[src/rtl/artemis_ddr3_port_ctrl_if.sv]
`default_nettype none
// ============================================================================
// Module      : artemis_ddr3_port_ctrl_if
// Description : Host request/data signals and MCB user-port signals for one
//               Artemis DDR3 port controller.
// Revision    : 1.0 - initial release
// ============================================================================
interface artemis_ddr3_port_ctrl_if;
    // Host side
    logic        calibration_done;
    logic        req_valid;
    logic        req_ready;
    logic        req_write;
    logic [29:0] req_addr;
    logic [5:0]  req_len;
    logic        wdat_valid;
    logic        wdat_ready;
    logic [31:0] wdat;
    logic [3:0]  wdat_mask;
    logic        rdat_valid;
    logic        rdat_ready;
    logic [31:0] rdat;
    logic        busy;
    logic        done;
    logic        error;
    // MCB user port side
    logic        cmd_en;
    logic [2:0]  cmd_instr;
    logic [5:0]  cmd_bl;
    logic [29:0] cmd_byte_addr;
    logic        cmd_full;
    logic        wr_en;
    logic [3:0]  wr_mask;
    logic [31:0] wr_data;
    logic        wr_full;
    logic        wr_underrun;
    logic        wr_error;
    logic        rd_en;
    logic [31:0] rd_data;
    logic        rd_empty;
    logic        rd_overflow;
    logic        rd_error;

    // Controller view
    modport slave (
        input  calibration_done, req_valid, req_write, req_addr, req_len,
               wdat_valid, wdat, wdat_mask, rdat_ready,
               cmd_full, wr_full, wr_underrun, wr_error,
               rd_data, rd_empty, rd_overflow, rd_error,
        output req_ready, wdat_ready, rdat_valid, rdat, busy, done, error,
               cmd_en, cmd_instr, cmd_bl, cmd_byte_addr,
               wr_en, wr_mask, wr_data, rd_en
    );

    // Host + MCB environment view
    modport master (
        output calibration_done, req_valid, req_write, req_addr, req_len,
               wdat_valid, wdat, wdat_mask, rdat_ready,
               cmd_full, wr_full, wr_underrun, wr_error,
               rd_data, rd_empty, rd_overflow, rd_error,
        input  req_ready, wdat_ready, rdat_valid, rdat, busy, done, error,
               cmd_en, cmd_instr, cmd_bl, cmd_byte_addr,
               wr_en, wr_mask, wr_data, rd_en
    );
endinterface
`default_nettype wire

[src/rtl/artemis_ddr3_port_ctrl.sv]
`default_nettype none
// ============================================================================
// Module      : artemis_ddr3_port_ctrl
// Description : Single MCB user-port transaction controller. Moves one host
//               burst through the write-data, command and read-data FIFOs,
//               handles FIFO backpressure and reports done / sticky error.
// Revision    : 1.0 - initial release
// ============================================================================
module artemis_ddr3_port_ctrl #(
    parameter int TIMEOUT_CYCLES = 1024
) (
    input  wire logic               clk,
    input  wire logic               rst,
    artemis_ddr3_port_ctrl_if.slave bus
);

    localparam int                c_TMO_W    = $clog2(TIMEOUT_CYCLES + 1);
    localparam logic [c_TMO_W-1:0] c_TMO_LAST = c_TMO_W'(TIMEOUT_CYCLES - 1);
    localparam logic [c_TMO_W-1:0] c_TMO_ONE  = c_TMO_W'(1);
    localparam logic [2:0]        c_INSTR_WR = 3'b000;
    localparam logic [2:0]        c_INSTR_RD = 3'b001;

    typedef enum logic [2:0] {
        IDLE     = 3'd0,
        WR_FILL  = 3'd1,
        WR_CMD   = 3'd2,
        RD_CMD   = 3'd3,
        RD_DRAIN = 3'd4
    } state_t;

    state_t               r_state;
    state_t               w_next;
    logic [29:0]          r_addr;
    logic [5:0]           r_len;
    logic [2:0]           r_instr;
    logic [5:0]           r_cnt;
    logic [c_TMO_W-1:0]   r_tmo;
    logic                 r_cmd_en;
    logic                 r_done;
    logic                 r_error;

    logic                 w_req_ready;
    logic                 w_wdat_ready;
    logic                 w_wr_en;
    logic                 w_rdat_valid;
    logic                 w_rd_en;
    logic                 w_cmd_go;
    logic                 w_done_set;
    logic                 w_tmo_hit;
    logic                 w_accept;
    logic                 w_mcb_err;

    assign w_accept  = w_req_ready & bus.req_valid;
    assign w_mcb_err = bus.wr_underrun | bus.wr_error | bus.rd_overflow | bus.rd_error;

    // State register
    always_ff @(posedge clk or posedge rst) begin
        if (rst) begin
            r_state <= IDLE;
        end else begin
            r_state <= w_next;
        end
    end

    // Next-state decode and combinational handshakes for the current state
    always_comb begin
        w_next       = r_state;
        w_req_ready  = 1'b0;
        w_wdat_ready = 1'b0;
        w_wr_en      = 1'b0;
        w_rdat_valid = 1'b0;
        w_rd_en      = 1'b0;
        w_cmd_go     = 1'b0;
        w_done_set   = 1'b0;
        w_tmo_hit    = 1'b0;
        case (r_state)
            IDLE: begin
                // Held low while reset is asserted so nothing is accepted then
                w_req_ready = bus.calibration_done & ~rst;
                if (bus.req_valid && w_req_ready) begin
                    w_next = bus.req_write ? WR_FILL : RD_CMD;
                end
            end
            WR_FILL: begin
                w_wdat_ready = ~bus.wr_full;
                w_wr_en      = bus.wdat_valid & ~bus.wr_full;
                if (w_wr_en && (r_cnt == r_len)) begin
                    w_next = WR_CMD;
                end
            end
            WR_CMD: begin
                if (!bus.cmd_full) begin
                    w_cmd_go   = 1'b1;
                    w_done_set = 1'b1;
                    w_next     = IDLE;
                end
            end
            RD_CMD: begin
                if (!bus.cmd_full) begin
                    w_cmd_go = 1'b1;
                    w_next   = RD_DRAIN;
                end
            end
            RD_DRAIN: begin
                w_rdat_valid = ~bus.rd_empty;
                w_rd_en      = ~bus.rd_empty & bus.rdat_ready;
                if (w_rd_en && (r_cnt == r_len)) begin
                    w_done_set = 1'b1;
                    w_next     = IDLE;
                end else if (bus.rd_empty && (r_tmo == c_TMO_LAST)) begin
                    // Late data is left in the MCB FIFO; recovery needs a reset
                    w_tmo_hit = 1'b1;
                    w_next    = IDLE;
                end
            end
            default: begin
                w_next = IDLE;
            end
        endcase
    end

    // Request latch, beat counter, drain timeout, command/done pulses and sticky error
    always_ff @(posedge clk or posedge rst) begin
        if (rst) begin
            r_addr   <= '0;
            r_len    <= '0;
            r_instr  <= '0;
            r_cnt    <= '0;
            r_tmo    <= '0;
            r_cmd_en <= 1'b0;
            r_done   <= 1'b0;
            r_error  <= 1'b0;
        end else begin
            r_cmd_en <= w_cmd_go;
            r_done   <= w_done_set;

            if (w_accept) begin
                r_addr  <= bus.req_addr & 30'h3FFF_FFFC;
                r_len   <= bus.req_len;
                r_instr <= bus.req_write ? c_INSTR_WR : c_INSTR_RD;
                r_cnt   <= '0;
            end else if (w_wr_en || w_rd_en) begin
                r_cnt <= r_cnt + 6'd1;
            end

            if (w_accept || (r_state != RD_DRAIN) || !bus.rd_empty) begin
                r_tmo <= '0;
            end else begin
                r_tmo <= r_tmo + c_TMO_ONE;
            end

            if (w_accept) begin
                r_error <= 1'b0;
            end else if (w_tmo_hit || ((r_state != IDLE) && w_mcb_err)) begin
                r_error <= 1'b1;
            end
        end
    end

    assign bus.req_ready     = w_req_ready;
    assign bus.wdat_ready    = w_wdat_ready;
    assign bus.wr_en         = w_wr_en;
    assign bus.wr_data       = bus.wdat;
    assign bus.wr_mask       = bus.wdat_mask;
    assign bus.rdat_valid    = w_rdat_valid;
    assign bus.rdat          = bus.rd_data;
    assign bus.rd_en         = w_rd_en;
    assign bus.busy          = (r_state != IDLE);
    assign bus.done          = r_done;
    assign bus.error         = r_error;
    assign bus.cmd_en        = r_cmd_en;
    assign bus.cmd_instr     = r_instr;
    assign bus.cmd_bl        = r_len;
    assign bus.cmd_byte_addr = r_addr;

endmodule
`default_nettype wire
[src/flat_wrapper.sv]
// flat-port wrapper written by rule: the top's interface ports become plain ports
module artemis_ddr3_port_ctrl_flat 
#(
    parameter int TIMEOUT_CYCLES = 1024
)
  (clk, rst, bus_calibration_done, bus_req_valid, bus_req_write, bus_req_addr, bus_req_len, bus_wdat_valid, bus_wdat, bus_wdat_mask, bus_rdat_ready, bus_cmd_full, bus_wr_full, bus_wr_underrun, bus_wr_error, bus_rd_data, bus_rd_empty, bus_rd_overflow, bus_rd_error, bus_req_ready, bus_wdat_ready, bus_rdat_valid, bus_rdat, bus_busy, bus_done, bus_error, bus_cmd_en, bus_cmd_instr, bus_cmd_bl, bus_cmd_byte_addr, bus_wr_en, bus_wr_mask, bus_wr_data, bus_rd_en);
  artemis_ddr3_port_ctrl_if bus_i ();
  input  wire logic clk;
  input  wire logic rst;
  input wire logic [$bits(bus_i.calibration_done)-1:0] bus_calibration_done;
  input wire logic [$bits(bus_i.req_valid)-1:0] bus_req_valid;
  input wire logic [$bits(bus_i.req_write)-1:0] bus_req_write;
  input wire logic [$bits(bus_i.req_addr)-1:0] bus_req_addr;
  input wire logic [$bits(bus_i.req_len)-1:0] bus_req_len;
  input wire logic [$bits(bus_i.wdat_valid)-1:0] bus_wdat_valid;
  input wire logic [$bits(bus_i.wdat)-1:0] bus_wdat;
  input wire logic [$bits(bus_i.wdat_mask)-1:0] bus_wdat_mask;
  input wire logic [$bits(bus_i.rdat_ready)-1:0] bus_rdat_ready;
  input wire logic [$bits(bus_i.cmd_full)-1:0] bus_cmd_full;
  input wire logic [$bits(bus_i.wr_full)-1:0] bus_wr_full;
  input wire logic [$bits(bus_i.wr_underrun)-1:0] bus_wr_underrun;
  input wire logic [$bits(bus_i.wr_error)-1:0] bus_wr_error;
  input wire logic [$bits(bus_i.rd_data)-1:0] bus_rd_data;
  input wire logic [$bits(bus_i.rd_empty)-1:0] bus_rd_empty;
  input wire logic [$bits(bus_i.rd_overflow)-1:0] bus_rd_overflow;
  input wire logic [$bits(bus_i.rd_error)-1:0] bus_rd_error;
  output wire logic [$bits(bus_i.req_ready)-1:0] bus_req_ready;
  output wire logic [$bits(bus_i.wdat_ready)-1:0] bus_wdat_ready;
  output wire logic [$bits(bus_i.rdat_valid)-1:0] bus_rdat_valid;
  output wire logic [$bits(bus_i.rdat)-1:0] bus_rdat;
  output wire logic [$bits(bus_i.busy)-1:0] bus_busy;
  output wire logic [$bits(bus_i.done)-1:0] bus_done;
  output wire logic [$bits(bus_i.error)-1:0] bus_error;
  output wire logic [$bits(bus_i.cmd_en)-1:0] bus_cmd_en;
  output wire logic [$bits(bus_i.cmd_instr)-1:0] bus_cmd_instr;
  output wire logic [$bits(bus_i.cmd_bl)-1:0] bus_cmd_bl;
  output wire logic [$bits(bus_i.cmd_byte_addr)-1:0] bus_cmd_byte_addr;
  output wire logic [$bits(bus_i.wr_en)-1:0] bus_wr_en;
  output wire logic [$bits(bus_i.wr_mask)-1:0] bus_wr_mask;
  output wire logic [$bits(bus_i.wr_data)-1:0] bus_wr_data;
  output wire logic [$bits(bus_i.rd_en)-1:0] bus_rd_en;
  assign bus_i.calibration_done = bus_calibration_done;
  assign bus_i.req_valid = bus_req_valid;
  assign bus_i.req_write = bus_req_write;
  assign bus_i.req_addr = bus_req_addr;
  assign bus_i.req_len = bus_req_len;
  assign bus_i.wdat_valid = bus_wdat_valid;
  assign bus_i.wdat = bus_wdat;
  assign bus_i.wdat_mask = bus_wdat_mask;
  assign bus_i.rdat_ready = bus_rdat_ready;
  assign bus_i.cmd_full = bus_cmd_full;
  assign bus_i.wr_full = bus_wr_full;
  assign bus_i.wr_underrun = bus_wr_underrun;
  assign bus_i.wr_error = bus_wr_error;
  assign bus_i.rd_data = bus_rd_data;
  assign bus_i.rd_empty = bus_rd_empty;
  assign bus_i.rd_overflow = bus_rd_overflow;
  assign bus_i.rd_error = bus_rd_error;
  assign bus_req_ready = bus_i.req_ready;
  assign bus_wdat_ready = bus_i.wdat_ready;
  assign bus_rdat_valid = bus_i.rdat_valid;
  assign bus_rdat = bus_i.rdat;
  assign bus_busy = bus_i.busy;
  assign bus_done = bus_i.done;
  assign bus_error = bus_i.error;
  assign bus_cmd_en = bus_i.cmd_en;
  assign bus_cmd_instr = bus_i.cmd_instr;
  assign bus_cmd_bl = bus_i.cmd_bl;
  assign bus_cmd_byte_addr = bus_i.cmd_byte_addr;
  assign bus_wr_en = bus_i.wr_en;
  assign bus_wr_mask = bus_i.wr_mask;
  assign bus_wr_data = bus_i.wr_data;
  assign bus_rd_en = bus_i.rd_en;
  artemis_ddr3_port_ctrl #(.TIMEOUT_CYCLES(TIMEOUT_CYCLES)) u_core (.clk(clk), .rst(rst), .bus(bus_i));
endmodule
[config.mk]
export PLATFORM = ihp-sg13g2
export DESIGN_NAME = artemis_ddr3_port_ctrl_flat
export DESIGN_NICKNAME = d
export VERILOG_FILES = /design/src/rtl/artemis_ddr3_port_ctrl_if.sv /design/src/rtl/artemis_ddr3_port_ctrl.sv /design/src/flat_wrapper.sv
export SDC_FILE = /design/constraint.sdc
export NUM_CORES = 1
export LEC_CHECK = 0
export BUFFER_PORTS_ARGS = -buffer_cell sg13g2_buf_2
export CORE_MARGIN = 25
export CORE_UTILIZATION = 35
export CTS_BUF_LIST = sg13g2_buf_16
export DETAILED_ROUTE_END_ITERATION = 6
export MAX_ROUTING_LAYER = Metal4
export PLACE_DENSITY = 0.78
export SLEW_MARGIN = 40
export SYNTH_ARGS = -nofsm -noshare
export SYNTH_HDL_FRONTEND = slang
export SYNTH_SLANG_ARGS = --single-unit
[constraint.sdc]
create_clock -name clk -period 5 [get_ports clk]
set_clock_uncertainty 0.15 [all_clocks]
set_input_delay 0.75 -clock clk [delete_from_list [all_inputs] [get_ports clk]]
set_output_delay 0.75 -clock clk [all_outputs]
set_load 0.01 [all_outputs]
# Word-level counts from Yosys, hierarchy flattened
# Cells that the tools add are included.
[classes]
addsub = 2
n_eq_ne = 12
mux = 26
bitwise = 10
reduce_logical = 16
[op_table]
columns = ["op", "count"]
rows = [
  ["3-bit 2-to-1 mux", 6],
  ["3-bit one-hot mux with 5 select lines", 1],
  ["1-bit 2-to-1 mux", 14],
  ["6-bit 2-to-1 mux", 2],
  ["11-bit by 1-bit adder with 11-bit output (second input constant)", 1],
  ["11-bit by 10-bit == test with 1-bit output (second input constant)", 1],
  ["11-bit 2-to-1 mux", 1],
  ["6-bit by 1-bit adder with 6-bit output (second input constant)", 1],
  ["3-bit by 2-bit == test with 1-bit output (second input constant)", 2],
  ["6-bit == test", 1],
  ["1-bit logical AND", 5],
  ["5-bit AND reduction", 1],
  ["1-bit AND", 4],
  ["1-bit logical OR", 4],
  ["2-bit by 1-bit != test with 1-bit output (second input constant)", 2],
  ["2-bit != test (second input constant)", 2],
  ["2-bit nonzero test", 2],
  ["3-bit by 1-bit == test with 1-bit output (second input constant)", 1],
  ["3-bit == test (second input constant)", 1],
  ["3-bit zero test", 1],
  ["3-bit by 1-bit != test with 1-bit output (second input constant)", 1],
  ["3-bit != test (second input constant)", 1],
  ["1-bit NOT", 3],
  ["1-bit bitwise OR", 3],
  ["5 further kinds", 5],
]
[totals]
ff_bits = 60
in_bits = 118
out_inout_bits = 116
elab_cells = 75

# Longest topological paths before layout
# Gate-level depths: netlist (run 1).
[logic_depth]
depth_word = 8
ltp_mapped = 6

# Least setup slack after synthesis (run 1)
# Ideal clock, no wire load.
[synth_timing]
path_kind = "input-to-output"
startpoint = "input rst"
endpoint = "output bus_req_ready"
arrival_time_ns = 1.918
t_required_ns = 4.100
path_slack_ns = 2.182
path_stages = 2
n_path_buf = 0
cell_sequence = "inv_1 -> and3_1"
[synth_between]
elab_chain_len = 3
[synth_rtl]
columns = ["item", "line_no", "rtl"]
rows = [
  ["start: declaration", "flat_wrapper.sv:9", "input wire logic rst;"],
  ["1-bit NOT", "artemis_ddr3_port_ctrl.sv:79", "w_req_ready = bus.calibration_done & ~rst;"],
  ["1-bit AND", "artemis_ddr3_port_ctrl.sv:79", ""],
  ["1-bit 2-to-1 mux", "artemis_ddr3_port_ctrl.sv:76", "case (r_state)"],
  ["end: declaration", "flat_wrapper.sv:27", "output wire logic [$bits(bus_i.req_ready)-1:0] bus_req_ready;"],
]
# No other way between the ends.

# Worst setup path in the final report (run 1)
[layout_timing]
startpoint = "input bus_rdat_ready"
endpoint = "output bus_rd_en"
[layout_between]
elab_chain_len = 2
[layout_rtl]
columns = ["item", "line_no", "rtl"]
rows = [
  ["start: declaration", "flat_wrapper.sv:18", "input wire logic [$bits(bus_i.rdat_ready)-1:0] bus_rdat_ready;"],
  ["1-bit AND", "artemis_ddr3_port_ctrl.sv:106", "w_rd_en = ~bus.rd_empty & bus.rdat_ready;"],
  ["1-bit 2-to-1 mux", "artemis_ddr3_port_ctrl.sv:76", ""],
  ["end: declaration", "flat_wrapper.sv:41", "output wire logic [$bits(bus_i.rd_en)-1:0] bus_rd_en;"],
]
# No other way between the ends.

==> metrics, run 1 <==
CTS Buffer Depth 2; Slew HR 88.7%; Post-CTS Setup Repair Bufs 0; Top Ports 234; maximum VDD drop 5990 uV; CTS Hold Bufs 0; Synth warnings 1; DR WL/cell 30.8 um; hpwl dp 8.47 mm; post-cts sizing count 0; Top Layer Used Metal4; H-tree levels 4; share of cells above drive strength 1 32.3%; CP Capture Type output port; max-slew violations 0; CTS root buf buf_16; top cells by count, synth buf_1 (73), dfrbpq_1 (58), mux2_1 (34); DRT Metal2 WL 5.29 mm; Pwr Total 1930 uW; vias in the first global route 2196; clock sink total 58; Starting Density 36.6%; Worst EP required 4.10 ns; Slew @ Worst Pin 0.284 ns; Avg Cell Area, Syn 18.3 sq um; hold crit path type reg2reg; Final Core Density 44.6%; Port Buf Inserts 91; fmax 442 MHz; fillcell total 833; Reg clk slew, reported paths 0.02 ns; Unique masters post-synth 29; CTS buffer count 17; count leader, synth buf_1; Crit Path Class in2out; RSZ-0062 raised after global routing false; final hold slack 0.152 ns; largest area contributor in the netlist dfrbpq_1; area of the core 14200 sq um; DP Area 5540 sq um; Post-Route WL 10.5 mm; Post-Syn Area 5210 sq um; # DRC 0; # rows 31; Synth area leaders dfrbpq_1 (55%), mux2_1 (12%), buf_1 (10%); nets@finish 455; Total GRT Usage 6.54%; # setup viols final 0; # diodes 0; DRT Pass-1 Iters 4; failing checks max-fanout violations; first-pass GRT wire length 15.3 mm; gp weighted congestion 0.673; max-fanout violation count 1; commonest register cell after synthesis dfrbpq_1; Metal3 wire length 5.12 mm; number of synthesized register bits 58; worst skew pair latency 0.21 ns; crit path time final 2.26 ns; design area 6340 sq um; number of antenna violations at the first check in global routing 0; Synth top area share 54.5%; crit start category input pin; Tap Cells 0; setup TNS 0 ns; ANT nets after route 0; area grow syn2layout 21.8%; Congestion Overflow GR 0; Die Span Y 172 um; DR vias/cell 5.77; pin count of the biggest net entering global routing 17; Starting DRT DRC Count 87; final period utilization 45.3%; max-cap violation count 0; total die area 29600 sq um; CTS tree built; die width 172 um; Metal4 WL 81 um; Mapped Cells 285; Seq/Total Area, Yosys 54.5%; Via Count 1969; status finished, violations left; crit path max fanout 4; Arr. time, crit path 1.36 ns; leakage 0.542 uW; pwr dens 305 nW/um^2; Final Hold Viols 0
-- sequential cells by signal, summed over array words and instances (netlist names) --
signal / flops
u_core.r_tmo: 11
u_core.bus.cmd_bl: 6
u_core.r_cnt: 6
u_core.bus.cmd_en: 1
u_core.bus.done: 1
u_core.r_state: 3
u_core.bus.error: 1
u_core.bus.cmd_instr: 1
u_core.bus.cmd_byte_addr: 28
-- worst max-delay path, cell delays in order --
cell     delay (ns)
buf_2          0.05
nor2b_1        0.13
nand3_1        0.18
inv_1          0.13
buf_2          0.12
-- per-layer routing --
metal	vias to the layer above	global-route usage, %
Metal5	-	-
Metal4	0	0.184
Metal3	29	8.26
Metal2	912	10.7
Metal1	1028	-
-- final timing paths --
path | startpoint | end | slack, ns | depth (start not counted)
worst min-delay path | u_core.bus.cmd_instr[0]$_DFFE_PP0P_ | u_core.bus.cmd_instr[0]$_DFFE_PP0P_ | 0.15 | 2
worst max-delay path | bus_rdat_ready | bus_rd_en | 2.74 | 5
max in group asynchronous | rst | u_core.r_tmo[10]$_DFF_PP0_ | 3.13 | 6
worst min register to register | u_core.bus.cmd_instr[0]$_DFFE_PP0P_ | u_core.bus.cmd_instr[0]$_DFFE_PP0P_ | 0.15 | 2
worst max register to register | u_core.r_state[0]$_DFFE_PP0P_ | u_core.bus.cmd_byte_addr[15]$_DFFE_PP0P_ | 3.24 | 6
min in group asynchronous | rst | u_core.bus.done$_DFF_PP0_ | 0.84 | 3
-- logic make-up after synthesis --
kind of cell | share of synthesized area, %
buf+inv | 13.4
simple gates | 11.5
flops | 54.5
mux | 11.8
compound gates | 3.80
xor+xnor | 4.74
other cells | 0.139
-- cells in the final DEF, fill, tap and decap left out --
cell type and count:
nand2_1 8, nand4_1 3, nand3_1 8, buf_16 17, nor2_1 22, nor4_1 2
tielo 4, inv_1 17, buf_1 17, o21ai_1 8, and3_1 3, nor4_2 1
nand3b_1 4, xnor2_1 5, a21oi_1 7, nor2_2 1, xor2_1 12, a21o_1 2
or3_1 2, and2_1 1, dfrbpq_1 58, nand2b_1 3, a221oi_1 1, nor3_1 3
or2_1 1, nor2b_1 4, buf_2 91, a22oi_1 2, mux2_1 34
-- where the power goes --
| group | switching, uW | internal (uW) |
|---|---|---|
| sequential | 63.0 | 851 |
| clock | 172 | 493 |
| combinational | 161 | 194 |
-- per-stage QoR --
stage               instances  worst slack (ns)
floorplan                 288              2.18
global placement          318              2.63
detailed placement        318              2.61
CTS                       341              2.73
global route              341              2.68
finish                    341              2.74
-- area by class of cell --
cell class | count | area (sq um) | area share (%)
Timing Repair Buffer | 108 | 949 | 15.0
Tie cell | 4 | 29.0 | 0.458
Clock buffer | 17 | 771 | 12.2
Sequential cell | 58 | 2840 | 44.8
Multi-Input combinational cell | 137 | 1660 | 26.2
Inverter | 11 | 59.9 | 0.944
Clock inverter | 6 | 32.7 | 0.515
Note: power is estimated with default switching activity, not from simulation.
==> run 2, diff against run 1 <==
--- a/config.mk
+++ b/config.mk
@@ -5,6 +5,7 @@
 export SDC_FILE = /design/constraint.sdc
 export NUM_CORES = 1
 export LEC_CHECK = 0
+export ABC_AREA = 1
 export BUFFER_PORTS_ARGS = -buffer_cell sg13g2_buf_2
 export CORE_MARGIN = 25
 export CORE_UTILIZATION = 35
==> constraint.sdc (replaced) <==
create_clock -name clk -period 2.32 [get_ports clk]
set_clock_uncertainty 0.15 [all_clocks]
set_input_delay 0.348 -clock clk [delete_from_list [all_inputs] [get_ports clk]]
set_output_delay 0.348 -clock clk [all_outputs]
set_load 0.01 [all_outputs]
==> metrics, run 2 <==
status finished, violations left (unchanged); failing checks max-fanout violations (unchanged); max-fanout violation count 1 (unchanged); CP Buf/Inv Count 3 (unchanged); Unique masters post-synth 25 (was 29); max-cap violation count 0 (unchanged); post-route insts no fill 354 (was 341); critical path's slowest cell dfrbpq_1 (was nand3_1); Reg clk slew, reported paths 0.02 ns (about the same); Hold Crit Start u_core.r_tmo[0]$_DFF_PP0_ (was u_core.bus.cmd_instr[0]$_DFFE_PP0P_); fmax 641 MHz; setup TNS 0 ns (unchanged); clock power share 33.5% (was 34.4%); switching power 914 uW (was 396 uW); register share of total power 47.7% (was 47.3%); largest area contributor in the netlist dfrbpq_1 (unchanged); H-tree levels 4 (unchanged); Slew HR 90.3% (was 88.7%); Storage cell area 2840 sq um (unchanged); Seq/Total Area, Yosys 55.7% (was 54.5%); multi-input logic area 1510 sq um (was 1660 sq um); Avg Cell Area, Syn 17.1 sq um (was 18.3 sq um); CP most frequent cell inv_1 (was buf_2); hold endpoint u_core.r_tmo[0]$_DFF_PP0_ (was u_core.bus.cmd_instr[0]$_DFFE_PP0P_); DR WL/cell 30.4 um (was 30.8 um); die width 171 um (was 172 um); Starting DRT DRC Count 62 (was 87); first-pass GRT wire length 15.6 mm (was 15.3 mm); Starting Density 36.3% (was 36.6%); vias in the first global route 2120 (was 2196); CTS Hold Bufs 0 (unchanged); crit start category flop (was input pin); # DRC 0 (unchanged); DR vias/cell 5.74 (was 5.77); commonest non-fill, non-tap cells in the layout buf_2 (92), dfrbpq_1 (58), inv_1 (35) (was buf_2 (91), dfrbpq_1 (58), mux2_1 (34)); pre-CTS WS 0.523 ns (was 2.61 ns); worst r2r src u_core.r_state[0]$_DFFE_PP0P_ (unchanged); clock sink total 58 (unchanged); critical path's top delay family simple AND/OR/NAND/NOR gates (unchanged); number of synthesized register bits 58 (unchanged); max-slew violations 0 (unchanged); Die Span Y 171 um (was 172 um); Crit Path Class reg2out (was in2out); CP max stage delay 0.23 ns (was 0.18 ns); crit path max fanout 6 (was 4); area of the core 14100 sq um (was 14200 sq um); # rows 31 (unchanged); gp weighted congestion 0.666 (was 0.673); Post-Syn Area 5100 sq um (was 5210 sq um); Mapped Cells 298 (was 285); Post-Route WL 10.7 mm (was 10.5 mm); Congestion Overflow GR 0 (unchanged); GRT Metal2 Usage 13.3% (was 10.7%); DP Cell Count 331 (was 318); CTS root buf buf_16 (unchanged); CTS Buffer Depth 2 (unchanged); Synth top area share 55.7% (was 54.5%); CP Cell Sequence nor3_2, inv_1, nor2_1, nand2_1, inv_1, buf_2 (was buf_2, nor2b_1, nand3_1, inv_1, buf_2); CTS tree built (unchanged); hold path cells 1 (was 2); Synth warnings 1 (unchanged); DRT Pass-1 Iters 4 (unchanged); grt peak-use layer Metal2 (unchanged); Comb power frac 18.9% (was 18.3%); Synth area leaders dfrbpq_1 (56%), mux2_1 (12%), buf_1 (10%) (was dfrbpq_1 (55%), mux2_1 (12%), buf_1 (10%)); number of antenna violations at the first check in global routing 0 (unchanged); Sw Share 21.3% (was 20.5%); Total GRT Usage 6.91% (was 6.54%); FF-to-FF End u_core.bus.cmd_byte_addr[5]$_DFFE_PP0P_ (was u_core.bus.cmd_byte_addr[15]$_DFFE_PP0P_); hpwl dp 9.00 mm (was 8.47 mm); Post-CTS Setup Repair Bufs 0 (unchanged); share of cells above drive strength 1 32.8% (was 32.3%); CP Capture Type output port (unchanged); R2R depth 5 (was 6); CTS buffer count 17 (unchanged); crit path time final 1.56 ns; nets@finish 468 (was 455); Metal4 Use GR 0.280% (was 0.184%); total die area 29100 sq um (was 29600 sq um); P_int 3370 uW (was 1540 uW); pwr dens 681 nW/um^2 (was 305 nW/um^2); Metal3 GRT Util 7.13% (was 8.26%); Via Count 2033 (was 1969); Metal4 WL 176 um (was 81 um); count leader, synth buf_1 (unchanged); final worst slack 0.759 ns (was 2.74 ns); R2R Setup Slk 0.78 ns (was 3.24 ns); Final Hold Viols 0 (unchanged); Top Ports 234 (unchanged); Port Buf Inserts 91 (unchanged); max reg flops 28 (unchanged); Metal3 wire length 4.26 mm (was 5.12 mm); most common cell after layout, fill and taps aside buf_2 (unchanged); RSZ-0062 raised after global routing false (unchanged); pin count of the biggest net entering global routing 17 (unchanged); worst skew pair latency 0.21 ns (about the same); fillcell total 827 (was 833); # diodes 0 (unchanged); hold crit path type reg2reg (unchanged); leakage 0.534 uW (was 0.542 uW); top cells by count, synth buf_1 (72), dfrbpq_1 (58), mux2_1 (34) (was buf_1 (73), dfrbpq_1 (58), mux2_1 (34)); final period utilization 67.3%; DRT Metal2 WL 6.31 mm (was 5.29 mm); commonest register cell after synthesis dfrbpq_1 (unchanged); maximum VDD drop 7560 uV (was 5990 uV); Worst EP required 1.82 ns (was 4.10 ns); Critical Path Source u_core.r_state[0]$_DFFE_PP0P_ (was bus_rdat_ready); # setup viols final 0 (unchanged); ANT nets after route 0 (unchanged); Slew @ Worst Pin 0.243 ns (was 0.284 ns); Arr. time, crit path 1.06 ns (was 1.36 ns); post-cts sizing count 0 (unchanged); Tap Cells 0 (unchanged); area grow syn2layout 23.3% (was 21.8%)
==> run 2: cell count changes in the layout (fill, tap and decap cells not counted), sizes merged, moves of 3 or more <==
cell	change
nor2	-3
nand2	+12
nor3	+11
xor2	-9
xnor2	-3
a21oi	+3
inv	+20
nand3b	-4
==> run 2: stage by stage <==
step | util (%) | instance area, sq um | power, uW | hold slack [ns]
final | 44.7 | 6290 | 4290 | 0.128
after global routing | 44.7 | 6290 | 4480 | 0.125
after CTS | 44.7 | 6290 | 4340 | 0.114
after detailed placement | 39.0 | 5490 | 2890 | 0.128
after global placement | 39.0 | 5490 | 2850 | 0.127
after floorplan | - | 5120 | 2510 | 0.109
==> run 2: cell families after synthesis <==
group,count (synthesis),synth area share [%]
buf+inv,107,14.6
simple gates,75,12.8
flops,58,55.7
mux,34,12.1
compound gates,18,3.20
xor+xnor,5,1.42
other cells,1,0.142
==> run 2: metal layers <==
layer   vias up  share of wire [%]
Metal4        0                1.6
Metal5        -                  0
Metal3       43                 40
Metal1     1042                  -
Metal2      948                 59
==> run 2: worst max-delay path by stage <==
stage / to / cells past startpoint
finish: bus_rd_en / 6
global route: u_core.r_cnt[5]$_DFFE_PP0P_ / 7
CTS: bus_rd_en / 6
detailed placement: u_core.bus.cmd_byte_addr[5]$_DFFE_PP0P_ / 7
global placement: u_core.bus.cmd_bl[1]$_DFFE_PP0P_ / 7
floorplan: u_core.r_cnt[3]$_DFFE_PP0P_ / 10
==> run 2: power by group through the flow <==
stage | sequential [uW] | clock, uW | combinational (uW)
final | 2040 | 1430 | 808
after floorplan | 2080 | 0 | 426
after global routing | 2080 | 1500 | 900
after detailed placement | 2060 | 0 | 831
after CTS | 2050 | 1460 | 832
after global placement | 2040 | 0 | 807
==> run 2: area by class of cell <==
class	instances	share of cell area, %
clock buffers	17	12.3
clock inverters	6	0.519
inverters	31	2.74
multi-input cells	132	24.0
flip-flops and latches	58	45.2
tie cells	4	0.461
repair buffers	106	14.9
